==> src/rtl/uart_tx_serializer_if.sv <==
// System-side bundle for the UART transmitter: the parallel byte with its
// framing options, the valid/busy handshake, and the serial line.
// The master is the byte producer and the slave is the serializer.
interface uart_tx_serializer_if #(
    parameter int DATA_WIDTH = 8,
    parameter int PS_WIDTH   = 6
) ();
    logic [DATA_WIDTH-1:0] p_data;
    logic                  data_valid;
    logic                  par_en;
    logic                  par_typ;
    logic [PS_WIDTH-1:0]   prescale;
    logic                  tx_out;
    logic                  busy;

    modport master (
        output p_data,
        output data_valid,
        output par_en,
        output par_typ,
        output prescale,
        input  tx_out,
        input  busy
    );

    modport slave (
        input  p_data,
        input  data_valid,
        input  par_en,
        input  par_typ,
        input  prescale,
        output tx_out,
        output busy
    );
endinterface

==> src/rtl/uart_tx_serializer.sv <==
// UART transmitter running on the RX oversampling clock.
// Each frame is a start bit, DATA_WIDTH data bits LSB first, an optional
// parity bit and one stop bit. Every bit is held for P clk cycles, where P is
// the prescale captured when the byte was accepted (8, 16 or 32; anything
// else falls back to 16). tx_out and busy come straight from flops.
module uart_tx_serializer #(
    parameter int DATA_WIDTH = 8,
    parameter int PS_WIDTH   = 6
) (
    input  logic                 clk,
    input  logic                 rst_n,
    uart_tx_serializer_if.slave  bus
);

    localparam int IDX_W = (DATA_WIDTH > 1) ? $clog2(DATA_WIDTH) : 1;
    localparam logic [IDX_W-1:0] IDX_LAST = IDX_W'(DATA_WIDTH - 1);

    typedef enum logic [2:0] {
        ST_IDLE,
        ST_START,
        ST_DATA,
        ST_PARITY,
        ST_STOP
    } state_t;

    state_t                r_state;
    logic [PS_WIDTH-1:0]   r_cnt;
    logic [IDX_W-1:0]      r_idx;
    logic [DATA_WIDTH-1:0] r_data;
    logic                  r_par_en;
    logic                  r_par_typ;
    logic [PS_WIDTH-1:0]   r_ps;
    logic                  r_tx_out;
    logic                  r_busy;

    state_t                w_state_next;
    logic [PS_WIDTH-1:0]   w_cnt_next;
    logic [IDX_W-1:0]      w_idx_next;
    logic [DATA_WIDTH-1:0] w_data_next;
    logic                  w_par_en_next;
    logic                  w_par_typ_next;
    logic [PS_WIDTH-1:0]   w_ps_next;
    logic                  w_tx_out_next;
    logic                  w_busy_next;

    logic [PS_WIDTH-1:0]   w_ps_eff;
    logic [PS_WIDTH-1:0]   w_ps_last;
    logic                  w_bit_end;
    logic [IDX_W-1:0]      w_idx_inc;
    logic                  w_parity;

    // Map the incoming prescale onto a supported bit period; illegal values
    // are normalised once at acceptance so the frame logic only sees 8/16/32.
    always_comb begin
        w_ps_eff = PS_WIDTH'(16);
        if (bus.prescale == PS_WIDTH'(8) || bus.prescale == PS_WIDTH'(16) ||
            bus.prescale == PS_WIDTH'(32)) begin
            w_ps_eff = bus.prescale;
        end
    end

    assign w_ps_last = r_ps - PS_WIDTH'(1);
    assign w_bit_end = (r_cnt == w_ps_last);
    assign w_idx_inc = r_idx + IDX_W'(1);
    // Even parity when par_typ=0, odd when par_typ=1, from the held byte only.
    assign w_parity  = (^r_data) ^ r_par_typ;

    // Next-state logic: bit-period counting, bit sequencing and the next
    // value of the registered serial line and busy flag.
    always_comb begin
        w_state_next   = r_state;
        w_cnt_next     = w_bit_end ? '0 : r_cnt + PS_WIDTH'(1);
        w_idx_next     = r_idx;
        w_data_next    = r_data;
        w_par_en_next  = r_par_en;
        w_par_typ_next = r_par_typ;
        w_ps_next      = r_ps;
        w_tx_out_next  = r_tx_out;
        w_busy_next    = r_busy;

        case (r_state)
            ST_IDLE: begin
                w_cnt_next    = '0;
                w_idx_next    = '0;
                w_tx_out_next = 1'b1;
                w_busy_next   = 1'b0;
                if (bus.data_valid) begin
                    w_data_next    = bus.p_data;
                    w_par_en_next  = bus.par_en;
                    w_par_typ_next = bus.par_typ;
                    w_ps_next      = w_ps_eff;
                    w_state_next   = ST_START;
                    w_tx_out_next  = 1'b0;
                    w_busy_next    = 1'b1;
                end
            end
            ST_START: begin
                if (w_bit_end) begin
                    w_state_next  = ST_DATA;
                    w_idx_next    = '0;
                    w_tx_out_next = r_data[0];
                end
            end
            ST_DATA: begin
                if (w_bit_end) begin
                    if (r_idx == IDX_LAST) begin
                        if (r_par_en) begin
                            w_state_next  = ST_PARITY;
                            w_tx_out_next = w_parity;
                        end else begin
                            w_state_next  = ST_STOP;
                            w_tx_out_next = 1'b1;
                        end
                    end else begin
                        w_idx_next    = w_idx_inc;
                        w_tx_out_next = r_data[w_idx_inc];
                    end
                end
            end
            ST_PARITY: begin
                if (w_bit_end) begin
                    w_state_next  = ST_STOP;
                    w_tx_out_next = 1'b1;
                end
            end
            ST_STOP: begin
                if (w_bit_end) begin
                    w_state_next  = ST_IDLE;
                    w_tx_out_next = 1'b1;
                    w_busy_next   = 1'b0;
                end
            end
            default: begin
                w_state_next  = ST_IDLE;
                w_cnt_next    = '0;
                w_tx_out_next = 1'b1;
                w_busy_next   = 1'b0;
            end
        endcase
    end

    // State and output registers; reset abandons any frame and parks the line high.
    always_ff @(posedge clk or negedge rst_n) begin
        if (!rst_n) begin
            r_state   <= ST_IDLE;
            r_cnt     <= '0;
            r_idx     <= '0;
            r_data    <= '0;
            r_par_en  <= 1'b0;
            r_par_typ <= 1'b0;
            r_ps      <= PS_WIDTH'(16);
            r_tx_out  <= 1'b1;
            r_busy    <= 1'b0;
        end else begin
            r_state   <= w_state_next;
            r_cnt     <= w_cnt_next;
            r_idx     <= w_idx_next;
            r_data    <= w_data_next;
            r_par_en  <= w_par_en_next;
            r_par_typ <= w_par_typ_next;
            r_ps      <= w_ps_next;
            r_tx_out  <= w_tx_out_next;
            r_busy    <= w_busy_next;
        end
    end

    assign bus.tx_out = r_tx_out;
    assign bus.busy   = r_busy;

endmodule

==> src/flat_wrapper.sv <==
// flat-port wrapper written by rule: the top's interface ports become plain ports
module uart_tx_serializer_flat 
#(
    parameter int DATA_WIDTH = 8,
    parameter int PS_WIDTH   = 6
)
  (clk, rst_n, bus_p_data, bus_data_valid, bus_par_en, bus_par_typ, bus_prescale, bus_tx_out, bus_busy);
  uart_tx_serializer_if #(.DATA_WIDTH(DATA_WIDTH), .PS_WIDTH(PS_WIDTH)) bus_i ();
  input  logic clk;
  input  logic rst_n;
  input wire logic [$bits(bus_i.p_data)-1:0] bus_p_data;
  input wire logic [$bits(bus_i.data_valid)-1:0] bus_data_valid;
  input wire logic [$bits(bus_i.par_en)-1:0] bus_par_en;
  input wire logic [$bits(bus_i.par_typ)-1:0] bus_par_typ;
  input wire logic [$bits(bus_i.prescale)-1:0] bus_prescale;
  output wire logic [$bits(bus_i.tx_out)-1:0] bus_tx_out;
  output wire logic [$bits(bus_i.busy)-1:0] bus_busy;
  assign bus_i.p_data = bus_p_data;
  assign bus_i.data_valid = bus_data_valid;
  assign bus_i.par_en = bus_par_en;
  assign bus_i.par_typ = bus_par_typ;
  assign bus_i.prescale = bus_prescale;
  assign bus_tx_out = bus_i.tx_out;
  assign bus_busy = bus_i.busy;
  uart_tx_serializer #(.DATA_WIDTH(DATA_WIDTH), .PS_WIDTH(PS_WIDTH)) u_core (.clk(clk), .rst_n(rst_n), .bus(bus_i));
endmodule
==> config.mk <==
export PLATFORM = ihp-sg13g2
export DESIGN_NAME = uart_tx_serializer_flat
export DESIGN_NICKNAME = d
export VERILOG_FILES = /design/src/rtl/uart_tx_serializer_if.sv /design/src/rtl/uart_tx_serializer.sv /design/src/flat_wrapper.sv
export SDC_FILE = /design/constraint.sdc
export NUM_CORES = 1
export LEC_CHECK = 0
export BUFFER_PORTS_ARGS = -buffer_cell sg13g2_buf_2
export CAP_MARGIN = 20
export CELL_PAD_IN_SITES_DETAIL_PLACEMENT = 0
export CELL_PAD_IN_SITES_GLOBAL_PLACEMENT = 2
export CORE_UTILIZATION = 40
export DETAILED_ROUTE_END_ITERATION = 6
export PLACE_DENSITY_LB_ADDON = 0.1
export RECOVER_POWER = 100
export SETUP_SLACK_MARGIN = 0.5
export SYNTH_ARGS = -nofsm -noshare
export SYNTH_HDL_FRONTEND = slang
export SYNTH_SLANG_ARGS = --single-unit
==> constraint.sdc <==
create_clock -name clk -period 2.2 [get_ports clk]
set_input_delay 0.66 -clock clk [delete_from_list [all_inputs] [get_ports clk]]
set_output_delay 0.66 -clock clk [all_outputs]
set_load 0.005 [all_outputs]
==> Word-level counts from Yosys, hierarchy flattened <==
Cells that the tools add are included.
{ "op_classes": {"bitwise_logic": 2, "magnitude_cmp": 1, "eq_ne": 17, "n_shift": 0, "n_addsub": 3, "div": 0, "reduce_logical": 13, "mul": 0, "mux": 26} }
{ "op_table": {"columns": ["op", "count"], "rows": [
  ["$mux 3", 9],
  ["$mux 6", 3],
  ["$pmux 3 s5", 1],
  ["$ne 2x1->1 const B", 6],
  ["$mux 1", 9],
  ["$pmux 3 s3", 1],
  ["$reduce_xor 8->1", 1],
  ["$add 6x1->6 const B", 1],
  ["$eq 3x2->1 const B", 2],
  ["$eq 3x3->1 const B", 2],
  ["$eq 6x4->1 const B", 1],
  ["$eq 6x5->1 const B", 1],
  ["$eq 6x6->1", 1],
  ["$eq 6x6->1 const B", 1],
  ["$reduce_and 6->1", 1],
  ["$sub 6x1->6 const B", 1],
  ["$lt 3x4->1 const B", 1],
  ["$ne 2x2->1 const B", 2],
  ["$pmux 1 s4", 1],
  ["$reduce_and 2->1", 2],
  ["$reduce_and 4->1", 1],
  ["$reduce_or 4->1", 1],
  ["$add 3x1->3 const B", 1],
  ["$bmux 1 s3", 1],
  ["10 further kinds", 11]
]} }
{ "word_totals": {"latchBits": 0, "inputBits": 19, "mem_bits_ro": 0, "mem_bits_rw": 0, "output_inout_bits": 2, "ff_bits": 30, "elab_cells": 71, "n_memories": 0} }

==> Logic depth before layout (Yosys ltp) <==
Gate-level depths: netlist of the first run.
{ "depth": {"word_depth": 6, "ltp_mapped": 6, "mapped_depth_nobuf": 5} }

==> Worst setup path before layout of the first run <==
Ideal clock, no wire load.
{ "synth_timing": {"kind": "input to register", "startpoint": "input bus_data_valid", "endpoint": "register u_core.r_par_en", "arrival_time_ns": 1.219, "required_ns": 2.078, "path_buffers": 2, "setup_time_ns": 0.122, "path_slack_ns": 0.859, "stages": 4, "path_cell_list": "nand3b_1 -> buf_1 -> buf_1 -> mux2_1"} }
{ "synth_between": {"elab_chain_cells": 1} }
{ "synth_rtl": {"columns": ["element", "line_no", "text"], "rows": [
  ["start: declaration", "flat_wrapper.sv:12", "input wire logic [$bits(bus_i.data_valid)-1:0] bus_data_valid;"],
  ["$reduce_and 2->1 (no source line)", null, null],
  ["end signal: assignment", "uart_tx_serializer.sv:159", "r_par_en <= w_par_en_next;"],
  ["end: declaration", "uart_tx_serializer.sv:30", "logic r_par_en;"]
]} }
No other way between the ends.
A chain may end at the register's enable or synchronous reset.

==> Worst setup path after layout of the first run <==
{ "layout_timing": {"startpoint": "register u_core.r_cnt[5]", "endpoint": "register u_core.r_state[0]"} }
{ "layout_between": {"elab_chain_cells": 3, "elab_cells_between_ends": 6, "cone_classes": "eq/ne (5); reduce/logical (1)"} }
{ "layout_rtl": {"columns": ["element", "line_no", "text"], "rows": [
  ["start: declaration", "uart_tx_serializer.sv:27", "logic [PS_WIDTH-1:0] r_cnt;"],
  ["start signal: assignment", "uart_tx_serializer.sv:156", "r_cnt <= w_cnt_next;"],
  ["$eq 6x6->1 (*)", "uart_tx_serializer.sv:63", "assign w_bit_end = (r_cnt == w_ps_last);"],
  ["$ne 2x1->1 (no source line)", null, null],
  ["$reduce_and 6->1 (no source line) (*)", null, null],
  ["end signal: assignment", "uart_tx_serializer.sv:155", "r_state <= w_state_next;"],
  ["end: declaration", "uart_tx_serializer.sv:26", "state_t r_state;"]
]} }
Mark *: on every way between the ends. The rest lies on a longest branch, timed or not.

==> flow_summary.toml, run 1 <==
[outcome]
run_status = "completed"

[detailed_routing]
via_cell_ratio = 6.06
post_dr_wirelength_cell_um = 22.1
drt-initial-drc-count = 27
drt_wl_total_um = 4200
dr_total_vias = 1151
drc_errors_left = 0
ant_nets = 0
drt_pre_antenna_iters = 4

[power]
p_leak_uw = 0.235
combPwrFrac = 0.286
internal_power_component_uw = 1230
powerDensity_nw_per_um2 = 533
totalPowerFinal_uw = 1610
power.switching_uw = 385
switching_share = 0.239
power.ir.vdd_worst_v = 0.00470
reg_power_frac = 0.601
clock_power_share = 0.113

[setup_path]
timing.critical_path.cells = "xnor2_1, a21o_1, nand4_1, buf_1, a221oi_1, a21o_1"
critical_path.max_stage_delay_ns = 0.28
required_ns = 2.28
cpLargestDelayFamily = "compound AO/OA/AOI/OAI gates"
end_kind = "flop"
slowest_stage = "sg13g2_nand4_1"
critical-path-top-cell-by-count = "sg13g2_a21o_1"
worst_ep_arrival_time_ns = 1.46
ff2ff_setup_slack_ns = 0.82
wp_buf_inv = 1
worst-path-max-fanout = 8
worstSetupPathType = "flop to flop"
startpoint_type = "flop"

[clocking]
cts_max_path_buffers = 2
post_cts_resized = 0
cts.repair_timing.setup_buffer_count = 0
cts_tree = "built"
clock_tree.root_cell = "sg13g2_buf_4"
cts.hold.buffers_added = 0
clk-insertion-delay-late_ns = 0.19
cts_htree_levels = 2
cts_made_buffers = 5
cts_sinks = 27
path_clk_slew_ns = 0.05

[sta]
setup_viol = 0
fmax_ghz = 0.726
drv_fanout = 0
min_period_ns = 1.38
drv_slew = 0
timing.max_slew.rel_slack = 0.883
holdWs_ns = 0.299
timing.final.hold_violations = 0
fin_skew_ns = 0.00380
setup-tns-final_ns = 0
layout_worst_path_cycle_share = 0.626
worst_slew_pin_slew_ns = 0.294
rsz0062_at_grt = "false"

[logic_synthesis]
predominant_post_synthesis_flop_cell = "sg13g2_dfrbpq_1"
synth_top_cell_area_share = 0.476
synthesis.yosys.warnings = 1
synthDominantAreaCellType = "sg13g2_dfrbpq_1"
yosys.area_share.xor_xnor = 0.0940
yosysSeqAreaShare = 0.476
main_combinational_cell_family_by_area_after_synthesis = "simple AND/OR/NAND/NOR gates"
mappedNetlistNets = 180
synth-simple-area-share = 0.198
synthTopCellsByArea = "sg13g2_dfrbpq_1, sg13g2_mux2_1, sg13g2_xnor2_1"
muxShareOfSynthArea = 0.0783
yosys.cell_types.count = 31
syn_area_per_cell_um2 = 17.3
compound_gate_portion_of_the_synthesized_area = 0.110
mappedNetlistArea_um2 = 2780
synthTopCellsByCount = "sg13g2_dfrbpq_1, sg13g2_nand2_1, sg13g2_xnor2_1"
ffs_latches_synth = 27
synth_cells = 161
yosys.cell_count.top_type = "sg13g2_dfrbpq_1"

[floorplan]
core_area_um2 = 6590
tapcell.inserted = 0
design.portCount = 21
placement_rows = 21
die_width_um = 118
die_area_um2 = 14000
chipHeight_um = 118
initial_utilization = 0.422

[cells_and_area]
area.growth.synth_to_final_pct = 9.01
drive_gt1_frac = 0.126
ff_latch_area_um2 = 1320
nNetsFinal = 210
layout.core_utilization = 0.460
number_of_antenna_cells_inserted = 0
multi_input_area_um2 = 1340
postLayoutCellArea_um2 = 3030
fillerInstances = 396

[global_routing]
grt_pass1_vias = 1224
grt_start_max_net_pins = 9
globalRouteTotalUtil = 0.0431
grt_overflow = 0
wire_length_of_the_first_global_routing_pass_um = 6840
antenna_found_initial = 0

[placed_design]
port_buffers = 20
post_dp_hpwl_um = 3340
post_dp_cell_area_um2 = 2960
gp_weighted_congestion = 0.474

[flow_run]
maxCapViolations = 0

[hold_path]
hp-class = "flop to flop"
==> kinds of logic after synthesis <==
kind of cell	after synthesis
buffers and inverters	15
flip-flops	27
AO/OA/AOI/OAI	29
XOR/XNOR	18
multiplexers	12
AND/OR/NAND/NOR	60
==> flip-flops by register name, indices dropped and copies added (netlist names) <==
signal	count
u_core.r_data	8
u_core.r_cnt	6
u_core.r_idx	3
u_core.r_ps	3
u_core.r_state	3
u_core.bus.busy	1
u_core.bus.tx_out	1
u_core.r_par_en	1
u_core.r_par_typ	1
==> worst paths after layout <==
check	to	cells after the start	start
hold / removal	u_core.r_cnt[0]$_DFF_PN0_	1	u_core.r_cnt[0]$_DFF_PN0_
hold reg to reg	u_core.r_cnt[0]$_DFF_PN0_	1	u_core.r_cnt[0]$_DFF_PN0_
max in group asynchronous	u_core.r_state[2]$_DFFE_PN0P_	2	rst_n
setup / recovery	u_core.r_state[0]$_DFFE_PN0P_	6	u_core.r_cnt[5]$_DFF_PN0_
setup reg to reg	u_core.r_state[0]$_DFFE_PN0P_	6	u_core.r_cnt[5]$_DFF_PN0_
min in group asynchronous	u_core.r_ps[4]$_DFFE_PN1P_	1	rst_n
==> power by group through the flow <==
stage	registers, µW	logic (µW)	clock network (µW)
2_1_floorplan	956	391	0
3_3_place_gp	981	467	0
3_5_place_dp	984	467	0
4_1_cts	976	469	191
5_1_grt	993	510	206
6_report	971	462	182
==> stage by stage <==
| stage | std cells | worst slack, ns |
|---|---|---|
| global placement | 184 | 0.672 |
| global route | 190 | 0.680 |
| finish | 190 | 0.823 |
| CTS | 190 | 0.826 |
| detailed placement | 184 | 0.642 |
| floorplan | 161 | 0.859 |
==> per-layer routing <==
layer	part of all wire	GRT usage	wire [µm]
Metal2	0.51	0.0952	2130
Metal3	0.49	0.0789	2050
Metal4	0.0052	0	22
Metal5	0	0	0
==> placed cells by master, fill, tap and decap left out <==
cell / netlist / layout
sg13g2_or2_1: 1 / 1
sg13g2_buf_4: 1 / 5
sg13g2_a21oi_1: 5 / 5
sg13g2_buf_2: 0 / 16
sg13g2_buf_1: 6 / 15
sg13g2_and2_1: 1 / 1
sg13g2_or2_2: 1 / 1
sg13g2_and3_2: 1 / 1
sg13g2_and3_1: 2 / 2
sg13g2_nand2b_1: 6 / 6
sg13g2_a221oi_1: 4 / 4
sg13g2_inv_1: 7 / 8
sg13g2_a22oi_1: 2 / 2
sg13g2_or3_1: 1 / 1
sg13g2_dfrbpq_1: 27 / 27
sg13g2_o21ai_1: 13 / 13
sg13g2_and4_1: 1 / 1
sg13g2_nand3_1: 8 / 8
sg13g2_xnor2_1: 14 / 14
sg13g2_nor2b_1: 1 / 1
sg13g2_nor2_1: 9 / 9
sg13g2_mux2_1: 12 / 12
sg13g2_nor2_2: 1 / 1
sg13g2_nand4_1: 4 / 4
sg13g2_nor4_1: 2 / 2
sg13g2_or4_1: 1 / 1
sg13g2_xor2_1: 4 / 4
sg13g2_nand2_1: 15 / 15
sg13g2_nand3b_1: 3 / 3
sg13g2_nor3_1: 2 / 2
sg13g2_a21o_1: 5 / 5
==> layout make-up <==
class / count / share of cell area
Multi-Input combinational cell: 119 / 0.441
Sequential cell: 27 / 0.437
Timing Repair Buffer: 31 / 0.0838
Clock buffer: 5 / 0.0240
Inverter: 7 / 0.0126
Clock inverter: 1 / 0.00180
Power figures use the tool's default switching activity.
==> inputs of run 2 (changes only) <==
CORE_UTILIZATION = 35   (was 40)
clock period = 1.15 ns   (was 2.2 ns; I/O delays follow)
==> run 2 against run 1 <==
Compared with the run above:
- non-clock buffer count rose by 27
- clock-buffer cell count is 1 higher
- setup slack worse by 0.80 ns
- sequential cell count unchanged
- largest power group unchanged
- sequential share of layout area shrank 3.3 points
- routed wire length is 20% higher
==> flow_summary.toml, run 2 (synthesized netlist as in run 1, its figures left out) <==
[setup_path]
critical_path.max_stage_delay_ns = 0.21
required_ns = 1.23
startpoint_type = "flop"
worst-path-max-fanout = 8
worst_ep_arrival_time_ns = 1.22
end_kind = "flop"
critical-path-top-cell-by-count = "sg13g2_a21o_1"
worstSetupPathType = "flop to flop"
cpLargestDelayFamily = "compound AO/OA/AOI/OAI gates"
wp_buf_inv = 1
timing.critical_path.cells = "xnor2_1, a21o_1, nand4_1, buf_4, a221oi_1, a21o_1"
slowest_stage = "sg13g2_dfrbpq_2"

[floorplan]
initial_utilization = 0.360
tapcell.inserted = 0
chipHeight_um = 124
core_area_um2 = 7720
placement_rows = 23
die_width_um = 124
design.portCount = 21
die_area_um2 = 15400

[detailed_routing]
drc_errors_left = 0
ant_nets = 0
post_dr_wirelength_cell_um = 23.1
drt_wl_total_um = 5030
dr_total_vias = 1335
drt_pre_antenna_iters = 4
via_cell_ratio = 6.12
drt-initial-drc-count = 50

[sta]
setup_viol = 0
setup_slack_ns = 0.0187
min_period_ns = 1.13
rsz0062_at_grt = "true"
drv_slew = 0
worst_slew_pin_slew_ns = 0.245
drv_fanout = 0
timing.final.hold_violations = 0
fin_skew_ns = 0.00818
layout_worst_path_cycle_share = 0.984
fmax_ghz = 0.884
timing.max_slew.rel_slack = 0.902

[placed_design]
gp_weighted_congestion = 0.503
dpl_worst_slack_ns = 0.0140
port_buffers = 20
post_place_cells = 193
post_dp_hpwl_um = 3830

[cells_and_area]
layout.cells.non_filler = 218
layout.cells.most_common_list = "sg13g2_buf_1, sg13g2_dfrbpq_1, sg13g2_buf_2"
number_of_antenna_cells_inserted = 0
largest_reg_flops = 8
reg_top3 = "u_core.r_data: 8 flops, u_core.r_cnt: 6 flops"
registers.top_by_ff_count = "u_core.r_data"
layout.cells.most_common = "sg13g2_buf_1"
drive_gt1_frac = 0.174
layout.core_utilization = 0.429
nNetsFinal = 237
area.growth.synth_to_final_pct = 19.1

[clocking]
cts_sinks = 27
cts_htree_levels = 2
clock_tree.root_cell = "sg13g2_buf_4"
cts_max_path_buffers = 2
cts.hold.buffers_added = 0
clk-insertion-delay-late_ns = 0.20
cts_tree = "built"
path_clk_slew_ns = 0.05
cts_made_buffers = 5

[global_routing]
globalRouteTotalUtil = 0.0469
grt_start_max_net_pins = 9
grt_pass1_vias = 1465
grt_overflow = 0
wire_length_of_the_first_global_routing_pass_um = 8290
antenna_found_initial = 0

[power]
powerDensity_nw_per_um2 = 982
p_leak_uw = 0.288
power.ir.vdd_worst_v = 0.00900

[hold_path]
hp-class = "flop to flop"

[outcome]
run_status = "completed"

[flow_run]
maxCapViolations = 0
-- run 2: cell count changes in the layout (fill, tap and decap cells not counted) --
cell	before	now
sg13g2_buf_4	5	6
sg13g2_buf_8	0	3
sg13g2_nor2_2	1	0
sg13g2_dfrbpq_2	0	7
sg13g2_dfrbpq_1	27	20
sg13g2_buf_1	15	37
sg13g2_a21oi_2	0	1
sg13g2_nor2_1	9	10
sg13g2_inv_2	0	1
sg13g2_a21oi_1	5	4
sg13g2_buf_2	16	18
sg13g2_inv_1	8	7
-- run 2: report_power, final --
part | internal (µW) | total (µW) | switching [µW]
logic | 583 | 1010 | 431
clock network | 173 | 375 | 202
registers | 1690 | 1860 | 169
total | 2450 | 3250 | 802
-- run 2: layout make-up --
class / instances / area, µm²
fillers: 491 / 4410
clock inverters: 1 / 5.44
multi-input cells: 119 / 1340
flip-flops and latches: 27 / 1340
clock buffers: 6 / 79.8
repair buffers: 58 / 510
inverters: 7 / 39.9
-- run 2: path summary, 6_finish.rpt --
kind	start	end	slack (ns)	cells past startpoint
worst max register to register	u_core.r_cnt[5]$_DFF_PN0_	u_core.r_state[0]$_DFFE_PN0P_	0.02	6
worst min-delay path	u_core.r_cnt[0]$_DFF_PN0_	u_core.r_cnt[0]$_DFF_PN0_	0.30	1
max in group asynchronous	rst_n	u_core.r_state[1]$_DFFE_PN0P_	0.39	2
worst min register to register	u_core.r_cnt[0]$_DFF_PN0_	u_core.r_cnt[0]$_DFF_PN0_	0.30	1
min in group asynchronous	rst_n	u_core.r_data[1]$_DFFE_PN0P_	0.44	1
worst max-delay path	u_core.r_cnt[5]$_DFF_PN0_	u_core.r_state[0]$_DFFE_PN0P_	0.02	6
-- run 2: per-stage QoR --
stage | setup TNS, ns | hold WS [ns] | cell area (µm²) | total power [µW]
floorplan | 0 | 0.269 | 2800 | 2590
global placement | 0 | 0.280 | 3060 | 2810
detailed placement | 0 | 0.293 | 3060 | 2830
CTS | 0 | 0.305 | 3330 | 3300
global route | -0.695 | 0.322 | 3310 | 3450
finish | 0 | 0.303 | 3310 | 3250
-- run 2: per-layer routing --
layer	wire, µm	global-route usage	vias to the layer above	part of all wire
Metal5	0	0	-	0
Metal4	174	0.00183	0	0.035
Metal3	2460	0.0842	29	0.49
Metal1	-	-	702	-
Metal2	2390	0.104	604	0.48
-- run 2: worst register-to-register path, delay by kind of cell, from the launching register on --
kind                      cells  stage delay [ns]
xor gates and xnor gates      1             0.10
DFF                           1             0.21
AOI/OAI and AO/OA             3             0.42
buffers and inverters         1             0.15
and+or+nand+nor               1             0.16
-- run 2: timing repair --
action / in CTS / in global routing
hold endpoints to repair: 0 / 0
resized for setup: 15 / 2
endpoints found under the setup margin: 37 / 29
pin swaps: 8 / 1
setup buffers: 15 / 3
